This run uses the IHP SG13G2 PDK with a modified .lib file. The gates' delay, capacitance and power values were changed, so the results differ from those of the original IHP SG13G2. The other PDK files (.lef, .gds, wire RC) are unchanged.

<file path="src/rtl/lc3b_types_pkg.sv">
// Shared LC-3b pipeline types: buffer state encoding and per-stage NOP payloads.
package lc3b_types;

  // Buffer occupancy state; the encoding doubles as the occupancy count.
  typedef enum logic [1:0] {
    BUF_EMPTY = 2'd0,
    BUF_ONE   = 2'd1,
    BUF_FULL  = 2'd2
  } buf_state_e;

  localparam int unsigned OCC_W = 2;

  // LC-3b NOP: BR with no condition bits set never branches.
  localparam logic [15:0] LC3B_NOP_INSTR = 16'h0000;

  // Bubble payloads per inter-stage buffer (control bits cleared, IR = NOP).
  localparam logic [31:0] NOP_IF_ID  = {16'h0000, LC3B_NOP_INSTR};
  localparam logic [47:0] NOP_ID_EX  = {32'h0000_0000, LC3B_NOP_INSTR};
  localparam logic [47:0] NOP_EX_MEM = {32'h0000_0000, LC3B_NOP_INSTR};
  localparam logic [47:0] NOP_MEM_WB = {32'h0000_0000, LC3B_NOP_INSTR};

endpackage

</file>
<file path="src/rtl/pipe_stage_buf_perf_ctr.sv">
// pipe_perf_ctr: saturating event counter with increment enable, cleared only by reset.
module pipe_perf_ctr #(
  parameter int unsigned CNT_W = 16
) (
  input  logic             clk,
  input  logic             reset_n,
  input  logic             inc_en,
  output logic [CNT_W-1:0] count
);

  localparam logic [CNT_W-1:0] CNT_ONE = 1;
  localparam logic [CNT_W-1:0] CNT_MAX = '1;

  logic [CNT_W-1:0] count_q;

  // Count enabled cycles, sticking at all-ones instead of wrapping.
  always_ff @(posedge clk or negedge reset_n) begin
    if (!reset_n) begin
      count_q <= '0;
    end else if (inc_en && (count_q != CNT_MAX)) begin
      count_q <= count_q + CNT_ONE;
    end
  end

  assign count = count_q;

endmodule

</file>
<file path="src/rtl/pipe_stage_buf.sv">
// pipe_stage_buf: one inter-stage pipeline register with a two-entry skid,
// registered in_ready, and synchronous flush that leaves a bubble.
// Optional feature: define PIPE_BUF_PERF_EN to add stall/bubble counters.
module pipe_stage_buf
  import lc3b_types::*;
#(
  parameter int unsigned          WIDTH     = 16,
  parameter logic [WIDTH-1:0]     NOP_VALUE = '0,
  parameter int unsigned          CNT_W     = 16
) (
  input  logic             clk,
  input  logic             reset_n,
  input  logic             in_valid,
  output logic             in_ready,
  input  logic [WIDTH-1:0] in_data,
  output logic             out_valid,
  input  logic             out_ready,
  output logic [WIDTH-1:0] out_data,
  input  logic             flush,
  output logic [OCC_W-1:0] occupancy
`ifdef PIPE_BUF_PERF_EN
  ,
  output logic [CNT_W-1:0] stall_count,
  output logic [CNT_W-1:0] bubble_count
`endif
);

  buf_state_e       state_q;
  logic [WIDTH-1:0] main_q;
  logic [WIDTH-1:0] skid_q;
  logic             in_ready_q;
  logic             out_valid_q;

  logic in_fire_d;
  logic out_fire_d;

  // Handshakes use only registered flags, so in_ready never depends on out_ready.
  assign in_fire_d  = in_valid & in_ready_q;
  assign out_fire_d = out_valid_q & out_ready;

  // Buffer FSM: flush wins; main always holds the head beat or the NOP payload.
  always_ff @(posedge clk or negedge reset_n) begin
    if (!reset_n) begin
      state_q     <= BUF_EMPTY;
      main_q      <= NOP_VALUE;
      skid_q      <= NOP_VALUE;
      in_ready_q  <= 1'b1;
      out_valid_q <= 1'b0;
    end else if (flush) begin
      state_q     <= BUF_EMPTY;
      main_q      <= NOP_VALUE;
      skid_q      <= NOP_VALUE;
      in_ready_q  <= 1'b1;
      out_valid_q <= 1'b0;
    end else begin
      case (state_q)
        BUF_EMPTY: begin
          if (in_fire_d) begin
            state_q     <= BUF_ONE;
            main_q      <= in_data;
            out_valid_q <= 1'b1;
          end
        end
        BUF_ONE: begin
          if (in_fire_d && out_fire_d) begin
            main_q <= in_data;
          end else if (in_fire_d) begin
            state_q    <= BUF_FULL;
            skid_q     <= in_data;
            in_ready_q <= 1'b0;
          end else if (out_fire_d) begin
            state_q     <= BUF_EMPTY;
            main_q      <= NOP_VALUE;
            out_valid_q <= 1'b0;
          end
        end
        BUF_FULL: begin
          if (out_fire_d) begin
            state_q    <= BUF_ONE;
            main_q     <= skid_q;
            skid_q     <= NOP_VALUE;
            in_ready_q <= 1'b1;
          end
        end
        default: begin
          state_q     <= BUF_EMPTY;
          main_q      <= NOP_VALUE;
          skid_q      <= NOP_VALUE;
          in_ready_q  <= 1'b1;
          out_valid_q <= 1'b0;
        end
      endcase
    end
  end

  assign in_ready  = in_ready_q;
  assign out_valid = out_valid_q;
  assign out_data  = main_q;
  assign occupancy = state_q;

`ifdef PIPE_BUF_PERF_EN
  logic stall_inc_d;
  logic bubble_inc_d;

  assign stall_inc_d  = out_valid_q & ~out_ready;
  assign bubble_inc_d = ~out_valid_q;

  pipe_perf_ctr #(.CNT_W(CNT_W)) u_stall_ctr (
    .clk     (clk),
    .reset_n (reset_n),
    .inc_en  (stall_inc_d),
    .count   (stall_count)
  );

  pipe_perf_ctr #(.CNT_W(CNT_W)) u_bubble_ctr (
    .clk     (clk),
    .reset_n (reset_n),
    .inc_en  (bubble_inc_d),
    .count   (bubble_count)
  );
`endif

endmodule

</file>
<file path="config.mk">
export PLATFORM = ihp-sg13g2
export DESIGN_NAME = pipe_stage_buf
export DESIGN_NICKNAME = d
export VERILOG_FILES = /design/src/rtl/lc3b_types_pkg.sv /design/src/rtl/pipe_stage_buf_perf_ctr.sv /design/src/rtl/pipe_stage_buf.sv
export SDC_FILE = /design/constraint.sdc
export NUM_CORES = 1
export LEC_CHECK = 0
export ABC_CLOCK_PERIOD_IN_PS = 800
export BUFFER_PORTS_ARGS = -buffer_cell sg13g2_buf_2
export CAP_MARGIN = 20
export CORE_MARGIN = 20
export CORE_UTILIZATION = 30
export DETAILED_ROUTE_END_ITERATION = 16
export LIB_FILES = /design/modified/sg13g2_stdcell_typ_1p20V_25C.lib
export SLEW_MARGIN = 20
export SYNTH_ARGS = -nofsm -noshare
export SYNTH_HDL_FRONTEND = slang
export SYNTH_HIERARCHICAL = 1
export SYNTH_SLANG_ARGS = --single-unit
</file>
<file path="constraint.sdc">
create_clock -name clk -period 0.8 [get_ports clk]
set_input_delay 0.12 -clock clk [delete_from_list [all_inputs] [get_ports clk]]
set_output_delay 0.12 -clock clk [all_outputs]
set_load 0.02 [all_outputs]
</file>
<file path="ihp-sg13g2_excerpts/config.mk">
# Some lines of ihp-sg13g2/config.mk
# The design's config.mk overrides what is set with ?=.
export DONT_USE_CELLS += \
sg13g2_lgcp_1 \
sg13g2_sighold \
sg13g2_slgcp_1 \
sg13g2_dfrbp_2
export IO_PLACER_V ?= Metal2
export IO_PLACER_H ?= Metal3
export CORE_MARGIN ?= 17.5
export PLACE_DENSITY ?= 0.65
export MIN_ROUTING_LAYER    ?= Metal2
export MAX_ROUTING_LAYER    ?= Metal5
</file>
<file path="ihp-sg13g2_excerpts/tech.lef">
# Some lines of ihp-sg13g2/lef/sg13g2_tech.lef
LAYER Metal2
  TYPE ROUTING ;
  DIRECTION VERTICAL ;
  PITCH 0.48 ;
  WIDTH 0.20 ;
END Metal2
LAYER Metal3
  TYPE ROUTING ;
  DIRECTION HORIZONTAL ;
  PITCH 0.42 ;
  WIDTH 0.20 ;
END Metal3
LAYER Metal4
  TYPE ROUTING ;
  DIRECTION VERTICAL ;
  PITCH 0.48 ;
  WIDTH 0.20 ;
END Metal4
LAYER Metal5
  TYPE ROUTING ;
  DIRECTION HORIZONTAL ;
  PITCH 0.42 ;
  WIDTH 0.20 ;
END Metal5
# Some lines of ihp-sg13g2/lef/sg13g2_stdcell.lef
SITE CoreSite
  CLASS CORE ;
  SIZE 0.48 BY 3.78 ;
END CoreSite
</file>
<file path="ihp-sg13g2_excerpts/setRC.tcl">
# Some lines of ihp-sg13g2/setRC.tcl
# kohm/um and pF/um, for estimates until the routed wires are extracted.
set_layer_rc -layer Metal2 -resistance 2.53519E-03 -capacitance 1.69121E-04
set_layer_rc -layer Metal3 -resistance 1.54329E-03 -capacitance 1.82832E-04
set_layer_rc -layer Metal4 -resistance 6.31424E-04 -capacitance 1.66454E-04
set_layer_rc -layer Metal5 -resistance 6.84051E-04 -capacitance 8.57431E-05
set_wire_rc -signal -resistance 2.07259E-03 -capacitance 1.73072E-04
set_wire_rc -clock -resistance 2.48603E-03 -capacitance 1.44812E-04
</file>
<file path="ihp-sg13g2_excerpts/modified/cells.lib">
/* Modified .lib (not the original IHP SG13G2 values) */
/* Excerpt of the modified library that the flow read. Cells: for some kinds of gate, the type with
   the most instances after synthesis (run 1). It also covers part of the worst setup path after
   synthesis (run 1). Some of that path's arcs have their delay table, with only the index points
   near the path's slews and loads. Further tables are examples, with their first few index points
   only. Everything else is left out. */
/* /design/modified/sg13g2_stdcell_typ_1p20V_25C.lib (modified) */
library (sg13g2_stdcell_typ_1p20V_25C) {
  delay_model : table_lookup;
  capacitive_load_unit (1,pf);
  leakage_power_unit : "1pW";
  time_unit : "1ns";
  voltage_unit : "1V";
  nom_voltage : 1.2;
  power_lut_template (POWER_7x7ds1) {
    variable_1 : input_transition_time;
    variable_2 : total_output_net_capacitance;
  }
  lu_table_template (TIMING_DELAY_7x7ds1) {
    variable_1 : input_net_transition;
    variable_2 : total_output_net_capacitance;
  }
  power_lut_template (passive_POWER_7x1ds1) {
    variable_1 : input_transition_time;
  }
  cell (sg13g2_a21oi_1) {
    area : 9.072;
    cell_leakage_power : 61.8176;
    pin (Y) {
      direction : "output";
      function : "!((A1*A2)+B1)";
      timing () {
        related_pin : "A1";
        timing_sense : negative_unate;
        timing_type : combinational;
        cell_rise (TIMING_DELAY_7x7ds1) {
          index_1 ("0.0186, 0.0966");
          index_2 ("0.001, 0.0234");
          values ( \
            "0.0253315, 0.0964996", \
            "0.0392298, 0.114027" \
          );
        }
      }
      internal_power () {
        related_pin : "B1";
        rise_power (POWER_7x7ds1) {
          index_1 ("0.0186, 0.0966, 0.174");
          index_2 ("0.001, 0.0234");
          values ( \
            "0.00211659, 0.00253889", \
            "0.00206049, 0.00230401", \
            "0.00220583, 0.00223176" \
          );
        }
      }
    }
    pin (A1) {
      direction : "input";
      capacitance : 0.00253169;
      rise_capacitance : 0.00250817;
      fall_capacitance : 0.00255521;
    }
    pin (A2) {
      direction : "input";
      capacitance : 0.00256157;
      rise_capacitance : 0.00260049;
      fall_capacitance : 0.00252265;
    }
    pin (B1) {
      direction : "input";
      capacitance : 0.00241776;
      rise_capacitance : 0.00247699;
      fall_capacitance : 0.00235854;
    }
  }
  cell (sg13g2_and2_1) {
    area : 9.072;
    cell_leakage_power : 74.3094;
    pin (X) {
      direction : "output";
      function : "(A*B)";
      timing () {
        related_pin : "A";
        timing_sense : positive_unate;
        timing_type : combinational;
        cell_rise (TIMING_DELAY_7x7ds1) {
          index_1 ("0.0186, 0.0966, 0.174");
          index_2 ("0.001, 0.0234, 0.039");
          values ( \
            "0.0464082, 0.0945574, 0.125149", \
            "0.068941, 0.117772, 0.14831", \
            "0.0837277, 0.133136, 0.163834" \
          );
        }
      }
    }
    pin (A) {
      direction : "input";
      capacitance : 0.00203405;
      rise_capacitance : 0.0020355;
      fall_capacitance : 0.00203259;
    }
    pin (B) {
      direction : "input";
      capacitance : 0.0020289;
      rise_capacitance : 0.0020716;
      fall_capacitance : 0.00198619;
    }
  }
  cell (sg13g2_buf_2) {
    area : 9.072;
    cell_leakage_power : 79.8798;
    pin (X) {
      direction : "output";
      function : "A";
    }
    pin (A) {
      direction : "input";
      capacitance : 0.00254068;
      rise_capacitance : 0.00258311;
      fall_capacitance : 0.00249825;
    }
  }
  cell (sg13g2_buf_8) {
    area : 23.5872;
    pin (X) {
      direction : "output";
      function : "A";
      timing () {
        related_pin : "A";
        timing_sense : positive_unate;
        timing_type : combinational;
        cell_rise (TIMING_DELAY_7x7ds1) {
          index_1 ("0.0966, 0.174");
          index_2 ("0.001, 0.1872");
          values ( \
            "0.0843107, 0.150926", \
            "0.106448, 0.17483" \
          );
        }
      }
    }
    pin (A) {
      direction : "input";
      capacitance : 0.00830881;
      rise_capacitance : 0.00844758;
      fall_capacitance : 0.00817004;
    }
  }
  cell (sg13g2_dfrbpq_1) {
    area : 48.9888;
    cell_leakage_power : 413.518;
    pin (Q) {
      direction : "output";
      function : "IQ";
      timing () {
        related_pin : "CLK";
        timing_sense : non_unate;
        timing_type : rising_edge;
        cell_fall (TIMING_DELAY_7x7ds1) {
          index_1 ("0.0186, 0.0966");
          index_2 ("0.0234, 0.039");
          values ( \
            "0.152656, 0.177924", \
            "0.180203, 0.20557" \
          );
        }
      }
    }
    pin (CLK) {
      direction : "input";
      capacitance : 0.00202187;
      rise_capacitance : 0.00216763;
      fall_capacitance : 0.00185181;
      internal_power () {
        rise_power (passive_POWER_7x1ds1) {
          index_1 ("0.0186, 0.0966, 0.174");
          values ( \
            "0.0111573, 0.0107671, 0.0107938" \
          );
        }
      }
    }
    pin (D) {
      direction : "input";
      capacitance : 0.00103632;
      rise_capacitance : 0.00102896;
      fall_capacitance : 0.0010437;
    }
    pin (RESET_B) {
      direction : "input";
      capacitance : 0.00371326;
      rise_capacitance : 0.00372051;
      fall_capacitance : 0.00370722;
    }
    ff (IQ,IQN) {
      clear : "RESET_B'";
      clocked_on : "CLK";
      next_state : "D";
    }
  }
  cell (sg13g2_inv_1) {
    area : 5.4432;
    cell_leakage_power : 49.1425;
    pin (Y) {
      direction : "output";
      function : "!(A)";
      timing () {
        related_pin : "A";
        timing_sense : negative_unate;
        timing_type : combinational;
        cell_rise (TIMING_DELAY_7x7ds1) {
          index_1 ("0.0186, 0.0966, 0.174");
          index_2 ("0.001, 0.0234, 0.039");
          values ( \
            "0.0152179, 0.0628237, 0.0948214", \
            "0.0294767, 0.0942605, 0.127533", \
            "0.0365999, 0.119162, 0.156315" \
          );
        }
      }
    }
    pin (A) {
      direction : "input";
      capacitance : 0.00275275;
      rise_capacitance : 0.00280243;
      fall_capacitance : 0.00270308;
    }
  }
  cell (sg13g2_mux2_1) {
    area : 18.144;
    cell_leakage_power : 172.437;
    pin (X) {
      direction : "output";
      function : "(!S*A0)+(S*A1)";
      timing () {
        related_pin : "A0";
        timing_sense : positive_unate;
        timing_type : combinational;
        cell_rise (TIMING_DELAY_7x7ds1) {
          index_1 ("0.0186, 0.0966");
          index_2 ("0.001, 0.0234");
          values ( \
            "0.0536561, 0.101618", \
            "0.0777754, 0.125964" \
          );
        }
      }
      internal_power () {
        related_pin : "S";
        rise_power (POWER_7x7ds1) {
          index_1 ("0.0186, 0.0966");
          index_2 ("0.001, 0.0234, 0.039");
          values ( \
            "0.011346, 0.0118217, 0.0118561", \
            "0.0112318, 0.0116834, 0.0117564" \
          );
        }
      }
    }
    pin (A0) {
      direction : "input";
      capacitance : 0.00250249;
      rise_capacitance : 0.00254071;
      fall_capacitance : 0.00246427;
    }
    pin (A1) {
      direction : "input";
      capacitance : 0.00259615;
      rise_capacitance : 0.00263421;
      fall_capacitance : 0.00255809;
    }
    pin (S) {
      direction : "input";
      capacitance : 0.00454528;
      rise_capacitance : 0.00458693;
      fall_capacitance : 0.00450363;
    }
  }
  cell (sg13g2_nand2_1) {
    area : 7.2576;
    cell_leakage_power : 31.6858;
    pin (Y) {
      direction : "output";
      function : "!(A*B)";
      timing () {
        related_pin : "B";
        timing_sense : negative_unate;
        timing_type : combinational;
        cell_fall (TIMING_DELAY_7x7ds1) {
          index_1 ("0.0186, 0.0966, 0.174");
          index_2 ("0.001, 0.0234");
          values ( \
            "0.0280487, 0.10254", \
            "0.0477555, 0.132048", \
            "0.059177, 0.157087" \
          );
        }
      }
    }
    pin (A) {
      direction : "input";
      capacitance : 0.00277049;
      rise_capacitance : 0.00281053;
      fall_capacitance : 0.00273045;
    }
    pin (B) {
      direction : "input";
      capacitance : 0.002859;
      rise_capacitance : 0.00297219;
      fall_capacitance : 0.00274579;
    }
  }
  cell (sg13g2_nor2_1) {
    area : 7.2576;
    cell_leakage_power : 53.071;
    pin (Y) {
      direction : "output";
      function : "!(A+B)";
    }
    pin (A) {
      direction : "input";
      capacitance : 0.00264539;
      rise_capacitance : 0.0026206;
      fall_capacitance : 0.00267019;
    }
    pin (B) {
      direction : "input";
      capacitance : 0.00253958;
      rise_capacitance : 0.00260371;
      fall_capacitance : 0.00247545;
    }
  }
  cell (sg13g2_nor3_2) {
    area : 16.3296;
    pin (Y) {
      direction : "output";
      function : "!(A+B+C)";
      timing () {
        related_pin : "B";
        timing_sense : negative_unate;
        timing_type : combinational;
        cell_rise (TIMING_DELAY_7x7ds1) {
          index_1 ("0.0186, 0.0966");
          index_2 ("0.001, 0.0468");
          values ( \
            "0.0368776, 0.153555", \
            "0.0508689, 0.170138" \
          );
        }
      }
    }
    pin (A) {
      direction : "input";
      capacitance : 0.00501093;
      rise_capacitance : 0.0049537;
      fall_capacitance : 0.00506816;
    }
    pin (B) {
      direction : "input";
      capacitance : 0.00500407;
      rise_capacitance : 0.00500263;
      fall_capacitance : 0.00500549;
    }
    pin (C) {
      direction : "input";
      capacitance : 0.00484751;
      rise_capacitance : 0.00499654;
      fall_capacitance : 0.00469847;
    }
  }
  cell (sg13g2_o21ai_1) {
    area : 9.072;
    cell_leakage_power : 60.7872;
    pin (Y) {
      direction : "output";
      function : "!((A1+A2)*B1)";
      timing () {
        related_pin : "A1";
        timing_sense : negative_unate;
        timing_type : combinational;
        cell_rise (TIMING_DELAY_7x7ds1) {
          index_1 ("0.0186, 0.0966");
          index_2 ("0.001, 0.0234");
          values ( \
            "0.0507995, 0.169957", \
            "0.0724647, 0.194584" \
          );
        }
      }
    }
    pin (A1) {
      direction : "input";
      capacitance : 0.00249495;
      rise_capacitance : 0.00256349;
      fall_capacitance : 0.0024264;
    }
    pin (A2) {
      direction : "input";
      capacitance : 0.00247204;
      rise_capacitance : 0.00261038;
      fall_capacitance : 0.00233371;
    }
    pin (B1) {
      direction : "input";
      capacitance : 0.00237513;
      rise_capacitance : 0.00244172;
      fall_capacitance : 0.00230853;
    }
  }
  cell (sg13g2_xnor2_1) {
    area : 14.5152;
    cell_leakage_power : 140.232;
    pin (Y) {
      direction : "output";
      function : "!(A^B)";
      timing () {
        related_pin : "A";
        timing_sense : non_unate;
        timing_type : combinational;
        cell_rise (TIMING_DELAY_7x7ds1) {
          index_1 ("0.0186, 0.0966");
          index_2 ("0.001, 0.0234, 0.039");
          values ( \
            "0.0304618, 0.104392, 0.154754", \
            "0.0458852, 0.122406, 0.172972" \
          );
        }
      }
    }
    pin (A) {
      direction : "input";
      capacitance : 0.00483474;
      rise_capacitance : 0.00486328;
      fall_capacitance : 0.0048062;
    }
    pin (B) {
      direction : "input";
      capacitance : 0.00437595;
      rise_capacitance : 0.00439426;
      fall_capacitance : 0.00435763;
    }
  }
}
</file>
Results with the modified .lib:
# == After elaboration in Yosys (flattened, before gate mapping) ==
# Index checks and enable logic that the tools add are counted.
# totals
output_inout_bits,20
ff_bits,36
inputBits,21
wordCells,54
# classes
reduce_logical,6
bitwise_logic,2
mux,28
n_eq_ne,13
# op_table
operator,count
$mux W16,8
$pmux W16 S3,2
$ne A3 B3 Y1 const B,6
$mux W2,6
$ne A4 B4 Y1 const B,3
$reduce_and A4 Y1,3
$mux W1,9
$pmux W1 S3,2
$pmux W2 S3,1
$reduce_and A5 Y1,1
$ne A2 B2 Y1 const B,2
$and A1 B1 Y1,2
$eq A2 B1 Y1 const B,1
$eq A2 B2 Y1 const B,1
$logic_not A2 Y1,1
$logic_and A1 B1 Y1,1

# == Depth between registers and ports, before layout ==
# Gate-level depths: netlist (run 1).
# logic_depth
word_depth,6
depth_mapped,7
depth_no_buf,4

# == Least setup slack after synthesis (run 1) ==
# OpenSTA, ideal clock, no wires.
# synth_path
path_kind,reg2reg
start,register state_q[1] (netlist: occupancy[1])
end,register skid_q[6]
stages_incl_launch_ff,7
required_ns,0.714
t_arrival_ns,0.590
setup_ns,0.086
slack_ns,0.124
n_path_buf,2
period_less_slack_ns,0.676
path_cell_list,dfrbpq_1 buf_8 nand2b_2 nor3_2 buf_8 nand2_1 a21oi_1
# synth_via
elab_chain_cells,3
word_cells_on_any_way,10
classes_between,eq/ne: 6; mux: 2; reduce/logical: 2
# synth_lines
item,line_no,rtl
from (decl),pipe_stage_buf.sv:28,buf_state_e state_q;
from (signal assigned),pipe_stage_buf.sv:44,state_q <= BUF_EMPTY;
from (signal assigned),pipe_stage_buf.sv:50,state_q <= BUF_EMPTY;
from (signal assigned),pipe_stage_buf.sv:59,state_q <= BUF_ONE;
"$eq A2 B1 Y1, or another cell as far along",pipe_stage_buf.sv:56,case (state_q)
"$ne A3 B3 Y1 (no line), or another cell as far along",--,
$reduce_and A4 Y1 (no line) or $mux W16 (tied branches),--,
to (signal assigned),pipe_stage_buf.sv:69,skid_q <= in_data;
to (decl),pipe_stage_buf.sv:30,logic [WIDTH-1:0] skid_q;
# Several ways; a longest one is shown, not always the timed one.
# A chain may end at the register's enable or synchronous reset.

# == Worst setup path in the final report (run 1) ==
# layout_path
start,register state_q[0] (netlist: occupancy[0])
end,output port occupancy[0]
# layout_lines
item,line_no,rtl
to (decl),pipe_stage_buf.sv:20,output logic [OCC_W-1:0] occupancy
# No word-level cell between the ends.

# == Use of the excerpt's cells after synthesis (run 1) ==
# synth_cell_usage
lib_cell,count,total_area_um2
dfrbpq_1,36,1763.6
a21oi_1,35,317.5
nor2_1,20,145.2
o21ai_1,18,163.3
nand2_1,17,123.4
mux2_1,16,290.3
buf_2,8,72.6
buf_8,3,70.8
and2_1,2,18.1
inv_1,2,10.9
nor3_2,1,16.3
xnor2_1,1,14.5
types not in the excerpt (11),38,405.7
total,197,3412.2

# == Slew, load and delay along the worst setup path after synthesis (run 1) ==
# OpenSTA, ideal clock, no wires.
# synth_path_start
path_kind,reg2reg
launch_clock_arrival_ns,0.0000
# synth_arcs
lib_cell,pins,edge_in_out,input_transition_ns,fanout,output_load_pF,arc_delay_ns,t_out_ns
dfrbpq_1,CLK to Q,rise to fall,0.0000,2,0.0282,0.1538,0.1538
buf_8,A to X,fall to fall,0.0678,7,0.0212,0.0843,0.2381
nand2b_2,A_N to Y,fall to fall,0.0227,3,0.0099,0.0852,0.3233
nor3_2,B to Y,fall to rise,0.0369,7,0.0263,0.1049,0.4282
buf_8,A to X,rise to rise,0.1148,10,0.0297,0.0998,0.5280
nand2_1,B to Y,rise to fall,0.0293,1,0.0026,0.0360,0.5640
a21oi_1,A1 to Y,fall to rise,0.0224,1,0.0010,0.0261,0.5901
# synth_capture
t_arrival_ns,0.5901
required_ns,0.7144
slack_ns,0.1243

Results with the modified .lib:
==> results of run 1 <==
cell usage in the layout, fill, tap and decap left out:
master	n
buf_2	46
a21oi_1	35
dfrbpq_1	35
buf_1	26
nor2_1	20
a22oi_1	19
o21ai_1	18
nand2_1	17
mux2_1	16
buf_4	10
nand2b_1	5
inv_1	2
nor3_1	2
and2_1	2
nor2b_1	2
xor2_1	1
nand2_2	1
nor4_2	1
nand2b_2	1
nor3_2	1
xnor2_1	1
a21o_1	1
dfrbpq_2	1
final cells by class:
cell class,instances,area [um^2],share of cell area [%]
clock buffers,13,160,4.01
inverters,2,10.9,0.274
flip-flops and latches,36,1770,44.4
multi-input cells,143,1450,36.5
repair buffers,69,591,14.9
report_power, final:
group          switching, W  total, W  internal (W)
Clock              0.000362  0.000960      0.000597
Sequential        0.0000969   0.00294       0.00285
Combinational      0.000526  0.000994      0.000468
Total              0.000985   0.00490       0.00391
worst min path at each step:
stage	end	slack (ps)	depth (start not counted)
finish	skid_q[1]	60	3
floorplan	skid_q[0]	180	2
CTS	in_ready	50	3
global placement	out_data[5]	190	2
global route	skid_q[11]	30	3
detailed placement	out_data[5]	190	2
worst min-delay path: stages:
cell     delay [ps]
buf_2            60
nand2_1          20
a21oi_1          20
metal layers:
layer	vias up	GRT usage, %	part of all wire (%)
Metal5	-	0	0.21
Metal4	2	0	1.5
Metal3	29	7.23	47
Metal2	712	11.1	52
Metal1	854	-	-
per-stage QoR:
step	hold WS [ps]	utilization, %	area, um^2	power [W]	worst slack, ps
finish	55.1	36.8	3980	0.00490	81.9
global route	33.8	36.8	3980	0.00511	16.2
CTS	45.7	36.7	3970	0.00494	18.4
detailed placement	187	35.2	3810	0.00398	62.3
global placement	186	35.2	3810	0.00396	71.6
floorplan	185	-	3410	0.00356	124
state kept, by name, indices dropped and copies added, names as in the netlist:
signal and cells:
occupancy 2, in_ready 1, out_data 16, out_valid 1
skid_q 16
what timing repair did:
item,4_1_cts,5_1_grt
resized for setup,1,3
setup endpoints to repair,1,9
hold buffers,0,0
pin swaps,0,0
cloned,0,0
cells by family (layout without fill, tap and decap cells):
| logic type | Yosys count | count (layout) | synth area share [%] |
|---|---|---|---|
| xor+xnor | 2 | 2 | 0.851 |
| buf+inv | 18 | 84 | 5.80 |
| simple gates | 52 | 52 | 12.7 |
| compound gates | 73 | 73 | 20.5 |
| mux | 16 | 16 | 8.51 |
| flops | 36 | 36 | 51.7 |
==> impl_metrics.yaml, run 1 <==
run_status:
  status: "complete, no violations"
critical_path:
  cp_data_required_time_ps: 680
  critical_path_class: "reg -> out"
  cp-endpoint: "occupancy[0]"
  crit_fanout: 6
  path_cells: "buf_1 -> buf_2"
  critPathBufInv: 2
  reg2regPathDepth: 5
  start_kind: "register"
  r2r_start: "out_valid"
  crit_family: "buffers and inverters"
  crit_arrival_ps: 600
  reg2reg_setup_slack_ps: 100
  end_kind: "output port"
  r2r_end: "out_data[3]"
  cp_slowest_cell: "dfrbpq_1"
  cp_slowest_stage_delay_ps: 180
  setup.worst_path.start: "occupancy[0]"
  crit_cells: 2
routing:
  drc: 0
  metal4_length_um: 102
  drtAntennaViolNets: 0
  wirelength_mm: 6.78
  drt_iter0_markers: 118
  wl_per_cell_um: 25.8
  first_pass_iters: 5
  vias: 1597
  wl_metal2_mm: 3.50
  via_per_inst: 6.07
  wl_metal3_mm: 3.16
floorplanning:
  start_util_pct: 31.5
  nWellTaps: 0
  rows: 27
  floorplan.die.width_um: 147
  fp.coreArea_mm2: 0.0108
  ios: 41
  die_h_um: 147
  die_area_mm2: 0.0215
clock_tree:
  clkTransAtPathRegs_ps: 40
  cts_max_level: 3
  postCtsSetupBuffers: 0
  clkSinkCount: 36
  cts_buffers: 9
  clk_latency_ps: 200
  cts_tree: "built"
  clock-root-buffer: "buf_4"
  clockBufferDepth: 2
timing:
  slew_violations: 0
  fmax_mhz: 1390
  rsz0062_at_grt: "false"
  finClkSkew_ps: 5.96
  period_share_pct: 89.8
  setup_viol: 0
  post-route-min-period_ps: 718
  drv_fanout: 0
  hold_viol_final: 0
  relSlewSlack_pct: 93.5
  worst_slew_pin_slew_ps: 164
  setup_tns_ps: 0
synth:
  yosys.cell_count.top_type: "dfrbpq_1"
  ys_seq_elements: 36
  synthesis.area_mm2: 0.00341
  ys_types: 23
  post-synth-top-area-cell: "dfrbpq_1"
  synth_top_area_share_pct: 51.7
  avgSynthCellArea_um2: 17.3
  ys_top_cells_by_area: "dfrbpq_1 52%, a21oi_1 9.3%, mux2_1 8.5%"
  synthFlopType: "dfrbpq_1"
  yosysWarnings: 3
  syn-num-nets: 218
  syn_inst: 197
  yosys-top-cells-count: "36 x dfrbpq_1, 35 x a21oi_1, 20 x nor2_1"
  yosysSeqAreaShare_pct: 51.7
grt:
  grt_pass1_vias: 1668
  grt_max_degree: 9
  grtUsageTotal_pct: 4.47
  antenna_found_initial: 0
  grt-ovfl-total: 0
  grt_pass1_wl_mm: 10.6
flow_run:
  cap_violations: 0
place:
  io_buffers: 40
  place_inst: 250
  gp_congestion: 0.480
  hpwl_mm: 5.25
final_layout:
  nets: 282
  num-fill-cells: 709
  final_cells: 263
  antennaDiodeCount: 0
  area_delta_synth_final_pct: 16.6
  drive_gt1_share_pct: 23.2
pwr:
  powerDensity_mw_per_mm2: 1230
  ir_worst_vdd_v: 0.0103
  p_leak_nw: 179
min_path:
  min_from: "in_data[1]"
  hp-class: "in -> reg"
Note: power is estimated with default switching activity, not from simulation.
==> run 2: changes to the inputs <==
--- a/config.mk
+++ b/config.mk
@@ -12,6 +12,7 @@
 export CORE_UTILIZATION = 30
 export DETAILED_ROUTE_END_ITERATION = 16
 export LIB_FILES = /design/modified/sg13g2_stdcell_typ_1p20V_25C.lib
+export MAX_ROUTING_LAYER = Metal4
 export SLEW_MARGIN = 20
 export SYNTH_ARGS = -nofsm -noshare
 export SYNTH_HDL_FRONTEND = slang
Results with the modified .lib:
==> impl_metrics.yaml, run 2 (synthesized netlist as in run 1, its figures left out) <==
run_status:
  status: "complete, no violations"
clock_tree:
  clock-root-buffer: "buf_4"
  cts_max_level: 3
  cts_tree: "built"
  postCtsHoldBufs: 0
  postCtsSetupBuffers: 0
  clkTransAtPathRegs_ps: 40
  clk_latency_ps: 200
  clockBufferDepth: 2
  cts_buffers: 9
  clkSinkCount: 36
routing:
  wirelength_mm: 6.77
  first_pass_iters: 4
  via_per_inst: 6.00
  drc: 0
  drtAntennaViolNets: 0
  vias: 1579
  wl_per_cell_um: 25.7
  drt_iter0_markers: 107
floorplanning:
  die_h_um: 147
  fp.coreArea_mm2: 0.0108
  floorplan.die.width_um: 147
  rows: 27
  nWellTaps: 0
  die_area_mm2: 0.0215
  ios: 41
  start_util_pct: 31.5
timing:
  drv_fanout: 0
  hold_viol_final: 0
  fmax_mhz: 1390
  setup_viol: 0
  rsz0062_at_grt: "false"
  setup_tns_ps: 0
  finClkSkew_ps: 6.11
  period_share_pct: 89.7
  slew_violations: 0
  relSlewSlack_pct: 93.4
  worst_slew_pin_slew_ps: 165
  post-route-min-period_ps: 717
final_layout:
  area_delta_synth_final_pct: 16.6
  antennaDiodeCount: 0
  final_cell_mix: "46 x buf_2, 35 x a21oi_1, 35 x dfrbpq_1"
  nets: 282
  drive_gt1_share_pct: 23.2
  final_common_cell: "buf_2"
flow_run:
  cap_violations: 0
critical_path:
  crit_arrival_ps: 600
  cp_data_required_time_ps: 680
  crit_fanout: 6
  start_kind: "register"
  end_kind: "output port"
  critical_path_class: "reg -> out"
place:
  gp_congestion: 0.590
  hpwl_mm: 5.25
  io_buffers: 40
min_path:
  hp-class: "in -> reg"
grt:
  antenna_found_initial: 0
  grt_pass1_wl_mm: 10.6
  grtUsageTotal_pct: 6.21
  grt-ovfl-total: 0
  grt_pass1_vias: 1689
  grt_max_degree: 9
pwr:
  p_leak_nw: 179
  powerDensity_mw_per_mm2: 1230
  ir_worst_vdd_v: 0.0103
  power_w: 0.00490
## run 2: cell counts in the layout (fill, tap and decap cells not counted)
Identical to the previous run, type by type.
## run 2: stage by stage
step           setup WS (ps)  hold WS, ps  area [um^2]  util (%)  cells
5_1_grt                 15.8         36.4         3980      36.8    263
2_1_floorplan            124          185         3410         -    197
4_1_cts                 18.4         45.7         3970      36.7    263
6_report                82.7         55.2         3980      36.8    263
3_3_place_gp            71.6          186         3810      35.2    250
3_5_place_dp            62.3          187         3810      35.2    250
## run 2: per-layer routing
metal | share of wire (%) | global-route usage, % | wire [um]
Metal5 | 0 | - | 0
Metal4 | 2.2 | 0 | 147
Metal3 | 47 | 7.23 | 3160
Metal2 | 51 | 11.1 | 3460
## run 2: worst max-delay path, cell delays in order, from the launching register on
cell and delay, ps:
dfrbpq_1 180, buf_1 120, buf_2 100
## run 2: path summary, 6_finish.rpt
path	from	end	slack (ps)	cells past startpoint
worst max-delay path	occupancy[0]	occupancy[0]	80	2
worst min-delay path	in_data[1]	skid_q[1]	60	3
worst max register to register	out_valid	out_data[3]	100	5
worst min register to register	out_data[14]	out_data[14]	190	2
max in group asynchronous	reset_n	skid_q[14]	480	2
min in group asynchronous	reset_n	occupancy[1]	100	1
## run 2: layout make-up
type                    instances  area (um^2)
repair buffers                 69          591
fillers                       709         6850
inverters                       2         10.9
flip-flops and latches         36         1770
multi-input cells             143         1450
clock buffers                  13          160
## run 2: where the power goes
part | switching [W] | internal [W]
Sequential | 0.0000975 | 0.00285
Combinational | 0.000526 | 0.000468
Clock | 0.000361 | 0.000597
Total | 0.000984 | 0.00391
## run 2: what timing repair did
| action | 4_1_cts | 5_1_grt |
|---|---|---|
| resized for setup | 1 | 3 |
| hold endpoints to repair | 0 | 0 |
| setup endpoints to repair | 1 | 9 |
==> run 3: changes to the inputs <==
--- a/config.mk
+++ b/config.mk
@@ -5,7 +5,7 @@
 export SDC_FILE = /design/constraint.sdc
 export NUM_CORES = 1
 export LEC_CHECK = 0
-export ABC_CLOCK_PERIOD_IN_PS = 800
+export ABC_CLOCK_PERIOD_IN_PS = 900
 export BUFFER_PORTS_ARGS = -buffer_cell sg13g2_buf_2
 export CAP_MARGIN = 20
 export CORE_MARGIN = 20
==> constraint.sdc (replaced) <==
create_clock -name clk -period 0.9 [get_ports clk]
set_input_delay 0.135 -clock clk [delete_from_list [all_inputs] [get_ports clk]]
set_output_delay 0.135 -clock clk [all_outputs]
set_load 0.02 [all_outputs]
Results with the modified .lib:
==> impl_metrics.yaml, run 3 (synthesized netlist as in run 1, its figures left out) <==
floorplanning:
  nWellTaps: 0
  ios: 41
  die_area_mm2: 0.0215
  die_h_um: 147
  start_util_pct: 31.5
  fp.coreArea_mm2: 0.0108
  rows: 27
  floorplan.die.width_um: 147
clock_tree:
  cts_buffers: 9
  cts_tree: "built"
  clkSinkCount: 36
  clockBufferDepth: 2
  clk_latency_ps: 200
  postCtsSetupBuffers: 0
  cts_max_level: 3
  cts_resized: 0
  postCtsHoldBufs: 0
  clock-root-buffer: "buf_4"
  clkTransAtPathRegs_ps: 40
pwr:
  p_int_w: 0.00350
  comb_power_share_pct: 20.8
  clkPwrFrac_pct: 19.5
  powerDensity_mw_per_mm2: 1100
  power_w: 0.00438
  p_switching_w: 0.000882
  p_sw_share_pct: 20.1
  ir_worst_vdd_v: 0.00798
  p_leak_nw: 179
  seq_power_share_pct: 59.7
routing:
  wirelength_mm: 6.87
  drtAntennaViolNets: 0
  drt_iter0_markers: 71
  vias: 1575
  via_per_inst: 6.03
  first_pass_iters: 4
  wl_per_cell_um: 26.3
  drc: 0
min_path:
  hold_path_depth: 2
  hp-class: "in -> reg"
  min_to: "out_valid"
  min_from: "flush"
critical_path:
  crit_fanout: 7
  reg2regPathDepth: 5
  path_cells: "buf_1 -> buf_2"
  r2r_end: "out_data[11]"
  start_kind: "register"
  cp_slowest_stage_delay_ps: 180
  critPathBufInv: 2
  reg2reg_setup_slack_ps: 110
  cp_data_required_time_ps: 760
  r2r_start: "occupancy[1]"
  cp_slowest_cell: "dfrbpq_1"
  crit_arrival_ps: 700
  crit_family: "buffers and inverters"
  end_kind: "output port"
  critical_path_class: "reg -> out"
timing:
  relSlewSlack_pct: 93.2
  period_share_pct: 92.5
  finClkSkew_ps: 6.22
  hold_viol_final: 0
  setup_tns_ps: 0
  rsz0062_at_grt: "false"
  setup_viol: 0
  post-route-min-period_ps: 832
  fmax_mhz: 1200
  worst_slew_pin_slew_ps: 170
  drv_fanout: 0
  holdWs_ps: 64.5
  slew_violations: 0
final_layout:
  final_common_cell: "buf_2"
  drive_gt1_share_pct: 21.5
  antennaDiodeCount: 0
  nets: 280
  final_cell_mix: "41 x buf_2, 36 x dfrbpq_1, 35 x a21oi_1"
  area_delta_synth_final_pct: 16.6
place:
  io_buffers: 40
  hpwl_mm: 5.28
  gp_congestion: 0.593
grt:
  antenna_found_initial: 0
  grt_pass1_wl_mm: 10.8
  grtUsageTotal_pct: 6.33
  grt_max_degree: 9
  grt-ovfl-total: 0
  grt_pass1_vias: 1726
flow_run:
  cap_violations: 0
run_status:
  status: "complete, no violations"
## run 3: worst max path at each step
stage          depth (start not counted)            to         start
4_1_cts                                2  occupancy[1]  occupancy[1]
6_report                               2  occupancy[1]  occupancy[1]
2_1_floorplan                          6     skid_q[6]  occupancy[1]
3_3_place_gp                           5  out_data[11]  occupancy[1]
3_5_place_dp                           5  out_data[14]  occupancy[1]
5_1_grt                                2  occupancy[1]  occupancy[1]
## run 3: area by class of cell
type | count | area [um^2]
sequential | 36 | 1760
multi-input combinational | 143 | 1450
clock buffer | 13 | 160
fill | 732 | 6850
inverter | 2 | 10.9
timing repair buffer | 67 | 593
## run 3: power groups by stage
stage	combinational [W]	sequential [W]	clock, W
after floorplan	0.000419	0.00274	0
after global placement	0.000916	0.00264	0
after detailed placement	0.000931	0.00264	0
after CTS	0.000932	0.00262	0.000875
after global routing	0.00101	0.00264	0.000941
final	0.000911	0.00261	0.000853
## run 3: per-stage QoR
stage | util (%) | area (um^2) | worst slack (ps) | instances
2_1_floorplan | - | 3410 | 224 | 197
3_3_place_gp | 35.3 | 3820 | 117 | 248
3_5_place_dp | 35.3 | 3820 | 121 | 248
4_1_cts | 36.8 | 3980 | 50.8 | 261
5_1_grt | 36.8 | 3980 | 11.6 | 261
6_report | 36.8 | 3980 | 67.9 | 261
## run 3: metal layers
layer	vias to the layer above	wire, um	global-route usage [%]
Metal1	850	-	-
Metal2	708	3550	11.3
Metal3	17	3240	7.36
Metal4	0	86	0
Metal5	-	0	-
